**config.mk**
```make
export PLATFORM = asap7
export DESIGN_NAME = pc_fetch_unit
export DESIGN_NICKNAME = d
export VERILOG_FILES = /design/src/rtl/pc_fetch_unit.sv
export SDC_FILE = /design/constraint.sdc
export NUM_CORES = 1
export LEC_CHECK = 0
export BUFFER_PORTS_ARGS = -buffer_cell BUFx2_ASAP7_75t_R
export CAP_MARGIN = 40
export CORE_ASPECT_RATIO = 0.7
export CORE_MARGIN = 1
export CORE_UTILIZATION = 43
export CORNER = TC
export CTS_CLUSTER_DIAMETER = 20
export DETAILED_ROUTE_END_ITERATION = 12
export GPL_TIMING_DRIVEN = 0
export PLACE_DENSITY_LB_ADDON = 0.1
export SETUP_SLACK_MARGIN = 2.0
export SYNTH_ARGS = -nofsm -noshare
export SYNTH_HDL_FRONTEND = slang
export SYNTH_SLANG_ARGS = --single-unit
```
**constraint.sdc**
```tcl
# times in ps, capacitances in fF
create_clock -name CLK -period 420 [get_ports CLK]
set_input_delay 42 -clock CLK [delete_from_list [all_inputs] [get_ports CLK]]
set_output_delay 42 -clock CLK [all_outputs]
set_load 0.5 [all_outputs]
```
**src/rtl/pc_fetch_unit.sv**
```systemverilog
// pc_fetch_unit: instruction-fetch front end placed directly ahead of the I-cache.
// Owns the PC and presents it to the cache. A hit is sampled in the same cycle
// and registered toward decode. A miss freezes fetch until the refill pulse
// arrives, then the access is replayed. Also handles branch redirects, decode
// stalls and saturating fetch/stall counters.
// Optional feature macro: FETCH_ALIGN_CHECK_EN adds a sticky Misalign flag and
// forces redirect targets to word alignment.
module pc_fetch_unit #(
   parameter logic [31:0] RESET_PC = 32'd0,
   parameter int unsigned PC_STEP  = 4,
   parameter int unsigned CNT_W    = 20
) (
   input  logic             CLK,
   input  logic             RESET,
   input  logic             HitWrite,
   input  logic [31:0]      Data_Cache,
   input  logic             Refill_Done,
   input  logic             Redirect_Valid,
   input  logic [31:0]      Redirect_PC,
   input  logic             ID_Stall,
   output logic [31:0]      PC,
   output logic [31:0]      IF_Instruction,
   output logic [31:0]      IF_PC,
   output logic             IF_Valid,
   output logic             Fetch_Busy,
   output logic [CNT_W-1:0] CNT_FETCH,
   output logic [CNT_W-1:0] CNT_STALL
`ifdef FETCH_ALIGN_CHECK_EN
   ,
   output logic             Misalign
`endif
);

   typedef enum logic [1:0] {
      StRun    = 2'd0,
      StMiss   = 2'd1,
      StReplay = 2'd2
   } state_e;

   localparam logic [CNT_W-1:0] CntMax = {CNT_W{1'b1}};
   localparam logic [CNT_W-1:0] CntOne = CNT_W'(1);
   localparam logic [31:0]      PcInc  = 32'(PC_STEP);

   state_e      r_state;
   state_e      w_state_nxt;

   logic [31:0] r_pc;
   logic [31:0] r_if_instr;
   logic [31:0] r_if_pc;
   logic        r_if_valid;
   logic        r_pend_valid;
   logic [31:0] r_pend_pc;
   logic [CNT_W-1:0] r_cnt_fetch;
   logic [CNT_W-1:0] r_cnt_stall;

   logic [31:0] w_pc_nxt;
   logic [31:0] w_if_instr_nxt;
   logic [31:0] w_if_pc_nxt;
   logic        w_if_valid_nxt;
   logic        w_pend_valid_nxt;
   logic [31:0] w_pend_pc_nxt;
   logic        w_inc_fetch;
   logic        w_inc_stall;
   logic [31:0] w_redir_pc;

`ifdef FETCH_ALIGN_CHECK_EN
   logic        r_misalign;

   // Target is always word-aligned; low bits only feed the sticky flag.
   assign w_redir_pc = {Redirect_PC[31:2], 2'b00};

   // Sticky misalignment flag, set by any redirect with nonzero low bits.
   always_ff @(posedge CLK) begin
      if (RESET) begin
         r_misalign <= 1'b0;
      end else if (Redirect_Valid && (Redirect_PC[1:0] != 2'b00)) begin
         r_misalign <= 1'b1;
      end
   end

   assign Misalign = r_misalign;
`else
   assign w_redir_pc = Redirect_PC;
`endif

   // State register.
   always_ff @(posedge CLK) begin
      if (RESET) begin
         r_state <= StRun;
      end else begin
         r_state <= w_state_nxt;
      end
   end

   // Next-state and datapath next values; hold everything unless a case says otherwise.
   always_comb begin
      w_state_nxt      = r_state;
      w_pc_nxt         = r_pc;
      w_if_instr_nxt   = r_if_instr;
      w_if_pc_nxt      = r_if_pc;
      w_if_valid_nxt   = r_if_valid;
      w_pend_valid_nxt = r_pend_valid;
      w_pend_pc_nxt    = r_pend_pc;
      w_inc_fetch      = 1'b0;
      w_inc_stall      = 1'b0;

      unique case (r_state)
         StRun: begin
            if (Redirect_Valid) begin
               // Redirect wins over both a hit and a decode stall.
               w_pc_nxt       = w_redir_pc;
               w_if_valid_nxt = 1'b0;
            end else if (!ID_Stall) begin
               if (HitWrite) begin
                  w_if_instr_nxt = Data_Cache;
                  w_if_pc_nxt    = r_pc;
                  w_if_valid_nxt = 1'b1;
                  w_pc_nxt       = r_pc + PcInc;
                  w_inc_fetch    = 1'b1;
               end else begin
                  w_state_nxt    = StMiss;
                  w_if_valid_nxt = 1'b0;
               end
            end
         end

         StMiss: begin
            w_if_valid_nxt = 1'b0;
            w_inc_stall    = 1'b1;
            if (Refill_Done) begin
               if (Redirect_Valid) begin
                  // Same-cycle redirect is the newest pending target.
                  w_pc_nxt         = w_redir_pc;
                  w_state_nxt      = StRun;
                  w_pend_valid_nxt = 1'b0;
               end else if (r_pend_valid) begin
                  w_pc_nxt         = r_pend_pc;
                  w_state_nxt      = StRun;
                  w_pend_valid_nxt = 1'b0;
               end else begin
                  w_state_nxt = StReplay;
               end
            end else if (Redirect_Valid) begin
               w_pend_valid_nxt = 1'b1;
               w_pend_pc_nxt    = w_redir_pc;
            end
         end

         StReplay: begin
            if (Redirect_Valid) begin
               w_pc_nxt       = w_redir_pc;
               w_if_valid_nxt = 1'b0;
               w_state_nxt    = StRun;
            end else if (!ID_Stall) begin
               if (HitWrite) begin
                  w_if_instr_nxt = Data_Cache;
                  w_if_pc_nxt    = r_pc;
                  w_if_valid_nxt = 1'b1;
                  w_pc_nxt       = r_pc + PcInc;
                  w_inc_fetch    = 1'b1;
                  w_state_nxt    = StRun;
               end else begin
                  w_if_valid_nxt = 1'b0;
                  w_state_nxt    = StMiss;
               end
            end
         end

         default: begin
            w_state_nxt = StRun;
         end
      endcase
   end

   // PC, decode-side outputs and pending-redirect storage.
   always_ff @(posedge CLK) begin
      if (RESET) begin
         r_pc         <= RESET_PC;
         r_if_instr   <= 32'd0;
         r_if_pc      <= 32'd0;
         r_if_valid   <= 1'b0;
         r_pend_valid <= 1'b0;
         r_pend_pc    <= 32'd0;
      end else begin
         r_pc         <= w_pc_nxt;
         r_if_instr   <= w_if_instr_nxt;
         r_if_pc      <= w_if_pc_nxt;
         r_if_valid   <= w_if_valid_nxt;
         r_pend_valid <= w_pend_valid_nxt;
         r_pend_pc    <= w_pend_pc_nxt;
      end
   end

   // Saturating performance counters; they stick at all-ones.
   always_ff @(posedge CLK) begin
      if (RESET) begin
         r_cnt_fetch <= '0;
         r_cnt_stall <= '0;
      end else begin
         if (w_inc_fetch && (r_cnt_fetch != CntMax)) begin
            r_cnt_fetch <= r_cnt_fetch + CntOne;
         end
         if (w_inc_stall && (r_cnt_stall != CntMax)) begin
            r_cnt_stall <= r_cnt_stall + CntOne;
         end
      end
   end

   assign PC             = r_pc;
   assign IF_Instruction = r_if_instr;
   assign IF_PC          = r_if_pc;
   assign IF_Valid       = r_if_valid;
   assign Fetch_Busy     = (r_state != StRun);
   assign CNT_FETCH      = r_cnt_fetch;
   assign CNT_STALL      = r_cnt_stall;

endmodule

```
# == After elaboration in Yosys (flattened, before gate mapping) ==
# Cells that the tools add are included.
# totals
register_bits,172
input_bits,70
out_inout_bits,138
wordCells,67
# classes
add_sub_neg,3
eq_ne,12
muxes,27
n_bitwise,3
n_reduce_logical,13
# op_table
operator,count
32-bit two-way mux,6
32-bit case mux with 2 select lines,1
20-bit by 1-bit adder with 20-bit output (second input constant),2
20-bit inequality test (second input constant),2
32-bit by 3-bit adder with 32-bit output (second input constant),1
2-bit two-way mux,8
1-bit two-way mux,10
5-bit AND reduction,2
3-bit inequality test (second input constant),3
2-bit inequality test (second input constant),4
2-bit case mux with 3 select lines,1
2-bit nonzero test,3
2-bit AND reduction,2
4-bit AND reduction,1
3-bit by 1-bit inequality test with 1-bit output (second input constant),1
1-bit NOT,3
3-bit AND reduction,1
2-bit by 1-bit == test with 1-bit output (second input constant),1
2-bit == test (second input constant),1
1-bit logical AND,2
2-bit zero test,1
1-bit case mux with 2 select lines,1
2-bit OR reduction,1

# == Logic depth before layout (Yosys ltp) ==
# Gate-level depths: netlist (run 1).
# logic_depth
word_depth,5
mapped_depth,8
ltp_nobuf,5

# == Worst setup path after synthesis (run 1) ==
# OpenSTA, ideal clock, no wires.
# synth_timing
kind,register to register
startpoint,register r_pc[2] (netlist: PC[2])
endpoint,register r_pc[28] (netlist: PC[28])
setup_time_ps,21.3
arrival_ps,294.7
t_required_ps,398.7
setup_slack_ps,104.0
path_stages_with_launch,8
n_path_buf,2
synth_period_minus_slack_ps,316.0
cell_sequence,DFFHQNx1 -> OR5x1 -> BUFx3 -> OR4x1 -> BUFx3 -> OR4x1 -> AO31x2 -> AOI21x1
# synth_via
elab_chain_cells,5
# synth_rtl
element,line,text
from (decl),47,logic [31:0] r_pc;
from (signal assigned),185,r_pc <= w_pc_nxt;
32-bit by 3-bit adder with 32-bit output,"118, 159",
32-bit two-way mux,"114, 155",
32-bit two-way mux,154,end else if (!ID_Stall) begin
32-bit two-way mux,109,if (Redirect_Valid) begin
32-bit case mux with 2 select lines,107,unique case (r_state)
# No other way between the ends. The select of a mux whose other input is x is not followed.
# A chain may end at the register's enable or synchronous reset.

# == Final worst setup path (run 1) ==
# layout_timing
startpoint,register r_state[0]
endpoint,register r_pc[12] (netlist: PC[12])
# layout_via
elab_chain_cells,4
word_cells_on_any_way,11
cone_classes,eq/ne: 6; mux: 1; reduce/logical: 4
# layout_rtl
element,line,text
from (decl),44,state_e r_state;
from (signal assigned),89,r_state <= StRun;
from (signal assigned),91,r_state <= w_state_nxt;
2-bit == test / 2-bit zero test (equally long branches),107,
2-bit OR reduction (no line),n/a,
"3-bit inequality test (no line), or another cell as far along",n/a,
5-bit AND reduction (no line),n/a,
# Parallel ways exist; a longest one is shown, timed or not.

==> results of run 1 <==
==> power groups by stage <==
stage,sequential [W],clock [W],combinational [W]
final,0.000527,0.000476,0.000152
after detailed placement,0.000544,0,0.000145
after global routing,0.000527,0.000495,0.000160
after global placement,0.000544,0,0.000146
after CTS,0.000527,0.000481,0.000152
after floorplan,0.000542,0,0.0000949
==> metal layers <==
| metal | routed length (um) | share of wire | GRT usage | vias to the layer above |
|---|---|---|---|---|
| M7 | 0 | 0 | 0 | - |
| M1 | - | - | - | 3927 |
| M5 | 132 | 0.038 | 0.0293 | 0 |
| M6 | 0 | 0 | 0 | 0 |
| M3 | 1390 | 0.41 | 0.187 | 756 |
| M2 | 1510 | 0.44 | 0.297 | 5498 |
| M4 | 403 | 0.12 | 0.0434 | 146 |
==> registers in the layout (all words and copies together) (netlist names) <==
register	count
CNT_STALL	20
IF_PC	32
PC	32
IF_Instruction	32
IF_Valid	1
r_state	2
r_pend_pc	32
r_pend_valid	1
CNT_FETCH	20
==> cells in the mapped netlist (all sizes together) (2+ instances only) <==
master	instances
AO22	2
AND3	27
NAND2	92
AO32	12
OAI21	19
OA211	120
XNOR2	5
NOR2	33
AOI221	6
AOI21	19
NOR3	5
AO31	3
OA21	38
OR2	42
AO21	36
AOI211	4
AND2	13
BUF	68
AND5	2
OR3	42
OR5	9
OR4	41
INV	159
DFFHQN	172
AO221	6
AND4	9
OA31	2
==> logic make-up (layout without fill, tap and decap cells) <==
family	Yosys count	after routing	share of synthesized area
AOI/OAI and AO/OA	268	268	0.253
xor gates and xnor gates	5	5	0.00673
buffers and inverters	227	503	0.0974
DFF	172	172	0.406
and+or+nand+nor	316	316	0.237
==> final cells by class <==
| class | count | area (sq um) | share of cell area |
|---|---|---|---|
| Multi-Input combinational cell | 589 | 61.4 | 0.408 |
| Clock buffer | 24 | 5.32 | 0.0354 |
| Tap cell | 104 | 3.03 | 0.0202 |
| Sequential cell | 172 | 50.2 | 0.333 |
| Clock inverter | 8 | 0.744 | 0.00494 |
| Timing Repair Buffer | 244 | 17.8 | 0.118 |
| Inverter | 159 | 6.97 | 0.0463 |
| Buffer | 68 | 5.06 | 0.0336 |
==> critical path: stages (launching register included) <==
cell and delay [ps]:
DFFHQNx1 67, INVx1 48, AND2x2 46, AOI211x1 67, BUFx2 64, NAND2x1 25, OA211x2 30
==> through the flow <==
| step | util | cell area [sq um] |
|---|---|---|
| 5_1_grt | 0.531 | 150 |
| 2_1_floorplan | - | 124 |
| 3_3_place_gp | 0.499 | 142 |
| 4_1_cts | 0.530 | 150 |
| 6_report | 0.531 | 150 |
| 3_5_place_dp | 0.499 | 142 |
==> what timing repair did <==
action / in CTS / in global routing
hold buffers: 38 / 1
setup buffers: 0 / 0
hold endpoints to repair: 39 / 1
==> worst max-delay path by stage <==
| stage | start | end | slack [ps] | cells past startpoint |
|---|---|---|---|---|
| finish | r_state[0]$_SDFFE_PP0P_ | PC[12]$_SDFFE_PP0P_ | 55 | 6 |
| global route | r_state[0]$_SDFFE_PP0P_ | PC[0]$_SDFFE_PP0P_ | 41 | 6 |
| CTS | r_state[0]$_SDFFE_PP0P_ | PC[0]$_SDFFE_PP0P_ | 57 | 6 |
| detailed placement | r_state[0]$_SDFFE_PP0P_ | PC[0]$_SDFFE_PP0P_ | 57 | 6 |
| global placement | r_state[0]$_SDFFE_PP0P_ | PC[12]$_SDFFE_PP0P_ | 55 | 6 |
| floorplan | PC[2]$_SDFFE_PP0P_ | PC[28]$_SDFFE_PP0P_ | 104 | 7 |
==> metrics.txt, run 1 <==
CP Data Required Time 492 ps; grt total ovfl 0; Synth Cell Area 124 sq um; Syn Nets between 1000 and 1500; TritonCTS clock tree built; worst skew pair latency 86 ps; FF+latch count, synth between 150 and 200; most common cell after layout, fill and taps aside BUFx2; Area contributors post-synth DFFHQNx1 41%, OA211x2 11%, NAND2x1 6.5%; Post-Synthesis Cells around 1000; Least-Margin Pin Slew approximately 130 ps; Post-synth top flop DFFHQNx1; Critical R2R Capture PC[12]$_SDFFE_PP0P_; CTS Root Cell BUFx4; Routed WL per cell 2.51 um; hold depth 3; worst reg2reg path depth 6; clock network fraction of total power 0.412; Global Route Usage Sum 0.113; DR vias 10327; largest net degree at the start of global routing 17; final non-filler cell total 1368; Antenna Nets Post-Route 0; CP Max Fanout 10; Max-Cap Viols 0; Initial DRT Pass Iterations 4; leakage 142 nW; synth warn 1; dpl cells 1297; DIE HEIGHT 16.2 um; die width 22.3 um; most frequent cells in the layout 309 x BUFx2, 172 x DFFHQNx1, 158 x INVx1; Initial Util 0.436; Post-Place Setup Slack about 57 ps; Resized Gates After CTS 0; fin crit share 0.868; H-tree Lvls 4; RSZ-0062 raised after global routing no; worst hold endpoint r_pend_pc[15]$_SDFFE_PP0P_; diodes inserted 0; power per cell area 7670 nW/um^2; maximum clock rate between 2000 and 3000 MHz; area of the die ~360 sq um; worst hold start Redirect_PC[15]; # setup viols final 0; status finished clean; fill count 1598; # rows 52; RR Startpoint r_state[0]$_SDFFE_PP0P_; min cycle time layout roughly 360 ps; clock slew at reported path FFs 18 ps; peak supply drop 2.56 mV; Overall Power 0.00115 W; DP HPWL between 2 and 3 mm; CTS buffer count 17; share of synthesized flip-flops with an asynchronous set or reset 0; Via density 7.55; Layout area overhead 21.8%; I/O pin total about 210; ratio of cells with drive above 1 in the final layout 0.449; Mean Syn Cell Area about 0.13 sq um; post-synth top area cell DFFHQNx1; Total Routed Length 3.43 mm; CTS sink cnt 172; R2R Setup Slk 55 ps; PortBufs roughly 200; clk buf depth 2; Hold WS 5.70 ps; crit start category register; first-pass GRT wire length between 5 and 6 mm; Seq pwr share 0.456; Clock Skews 6.15 ps; Switching Share 0.253; crit path DAT 437 ps; Core ar. 284 sq um; drt drc 0; Setup TNS Final 0 ps; DRT iter0 DRCs around 310; Comb pwr share 0.132; endpoints failing hold 0; Yosys cell types 35; Critical Path Sink Type register; Synth top area share 0.406; vias in the first global route around 9100; # nets final between 1000 and 1500; Final GP Congestion 0.582; slew margin rel. 0.607; Switch Pwr approximately 0.00029 W; Max Slew Vio Count 0; Internal 0.000862 W; kind of critical path register to register; hold crit path type input port to register; sequential fraction of the synthesis area 0.406; final worst setup slack 55.3 ps
Note: power is estimated with default switching activity, not from simulation.
==> run 2, diff against run 1 <==
--- a/config.mk
+++ b/config.mk
@@ -8,7 +8,7 @@
 export BUFFER_PORTS_ARGS = -buffer_cell BUFx2_ASAP7_75t_R
 export CAP_MARGIN = 40
 export CORE_ASPECT_RATIO = 0.7
-export CORE_MARGIN = 1
+export CORE_MARGIN = 2
 export CORE_UTILIZATION = 43
 export CORNER = TC
 export CTS_CLUSTER_DIAMETER = 20
==> run 2 against run 1 <==
Against the previous run:
- cell area down 0.16%
- critical endpoint is now PC[28]$_SDFFE_PP0P_
- first-iteration DRC count down 15%
- fmax fell by 1.7%
==> metrics.txt, run 2 (synthesis results as in run 1) <==
status finished clean; crit path DAT 441 ps; kind of critical path register to register; RSZ-0062 raised after global routing no; Final GP Congestion 0.584; TritonCTS clock tree built; Via density 7.53; most frequent cells in the layout 308 x BUFx2, 172 x DFFHQNx1, 158 x INVx1; clock slew at reported path FFs approximately 17 ps; dpl cell area 141 sq um; Core ar. 278 sq um; dpl cells 1295; Internal around 0.00088 W; first-pass GRT wire length approximately 5.3 mm; CTS Root Cell BUFx4; Seq pwr share 0.454; I/O pin total 208; DRT iter0 DRCs around 260; # setup viols final 0; slew margin rel. 0.588; Register Area 50.2 sq um; area of the die 441 sq um; CTS sink cnt 172; Setup TNS Final 0 ps; final instance area 150 sq um; Buf/Inv on CP 2; Max-Cap Viols 0; Critical Path Sink Type register; Layout area overhead 21.6%; worst skew pair latency 87 ps; fin crit share 0.883; peak supply drop 3.30 mV; hold crit path type input port to register; DP HPWL roughly 2.8 mm; CP Cell Sequence INVx1 > AND2x2 > AOI211x1 > BUFx2 > AO21x1 > AOI21x1; GRT M3 Usage 0.166; GRT M2 Usage 0.239; Initial Util 0.444; leakage 142 nW; grt total ovfl 0; die width 24.3 um; CP Max Fanout 10; clk buf depth 2; M4 Usage GRT 0.0400; Total Routed Length between 3 and 4 mm; maximum clock rate 2700 MHz; PortBufs 205; endpoints failing hold 0; Max Slew Vio Count 0; drt drc 0; Global Route Usage Sum 0.0963; min cycle time layout between 300 and 400 ps; Least-Margin Pin Slew around 130 ps; Routed WL per cell 2.65 um; largest net degree at the start of global routing 17; CTS buffer count 17; CP Data Required Time 490 ps; DR vias 10253; vias in the first global route 9066; Resized Gates After CTS 0; Clock Skews 6.32 ps; most common cell after layout, fill and taps aside BUFx2; slowest CP cell AOI211x1; ratio of cells with drive above 1 in the final layout 0.448; Comb pwr share 0.130; final non-filler cell total 1362; DIE HEIGHT 18.2 um; Antenna Nets Post-Route 0; clock network fraction of total power 0.416; H-tree Lvls 4; fill count 1546; # nets final about 1300; crit start category register; Switching Share 0.246; Initial DRT Pass Iterations 6; cell family with most CP delay compound AO/OA/AOI/OAI gates; # rows 51; diodes inserted 0; multi-input logic area 61.4 sq um; Switch Pwr 0.000285 W; busiest grt layer M2; CP max stage delay 70 ps; power per cell area about 7700 nW/um^2
[run 2: cell count changes in the layout (fill, tap and decap cells not counted), sizes merged]
cell and change:
INV -4
[run 2: power groups by stage]
stage | Combinational (W) | Sequential [W] | Clock, W
after floorplan | 0.0000949 | 0.000542 | 0
after global placement | 0.000146 | 0.000544 | 0
after detailed placement | 0.000146 | 0.000544 | 0
after CTS | 0.000152 | 0.000527 | 0.000488
after global routing | 0.000160 | 0.000527 | 0.000501
final | 0.000151 | 0.000527 | 0.000483
[run 2: timing repair]
action	in CTS	in global routing
endpoints found under the hold margin	40	0
setup endpoints to repair	0	0
setup buffers	0	0
hold buffers	35	0
[run 2: final cells by class]
cell class | count | area share
plain buffers | 68 | 0.0337
clock buffers | 28 | 0.0386
clock inverters | 4 | 0.00243
inverters | 159 | 0.0464
multi-input cells | 589 | 0.409
flip-flops and latches | 172 | 0.334
well taps | 102 | 0.0198
repair buffers | 240 | 0.116
[run 2: final timing paths]
path / start / endpoint / slack (ps) / cells past startpoint
setup / recovery: r_state[0]$_SDFFE_PP0P_ / PC[28]$_SDFFE_PP0P_ / 49 / 6
hold / removal: Redirect_PC[7] / r_pend_pc[7]$_SDFFE_PP0P_ / 5 / 3
setup reg to reg: r_state[0]$_SDFFE_PP0P_ / PC[28]$_SDFFE_PP0P_ / 49 / 6
hold reg to reg: CNT_FETCH[9]$_SDFFE_PP0P_ / CNT_FETCH[9]$_SDFFE_PP0P_ / 56 / 1
[run 2: worst reg2reg max path: cells and delay by family (launching register included)]
family / cells / stage delay [ps]
buffers and inverters: 2 / 115
AND/OR/NAND/NOR: 1 / 49
flip-flops: 1 / 66
AO/OA/AOI/OAI: 3 / 126
[run 2: per-layer routing]
metal / vias to the layer above / routed length [um]
M1: 3919 / -
M2: 5414 / 1530
M3: 752 / 1480
M4: 168 / 428
M5: 0 / 175
M6: 0 / 0
M7: - / 0
[run 2: through the flow]
step	util	power [W]	worst slack, ps	hold slack, ps
3_5_place_dp	0.509	0.000690	56.5	57.3
4_1_cts	0.540	0.00117	58.3	2.51
5_1_grt	0.540	0.00119	38.3	0.382
6_report	0.540	0.00116	49.0	5.03
2_1_floorplan	-	0.000636	104	53.9
3_3_place_gp	0.509	0.000689	58.5	56.9
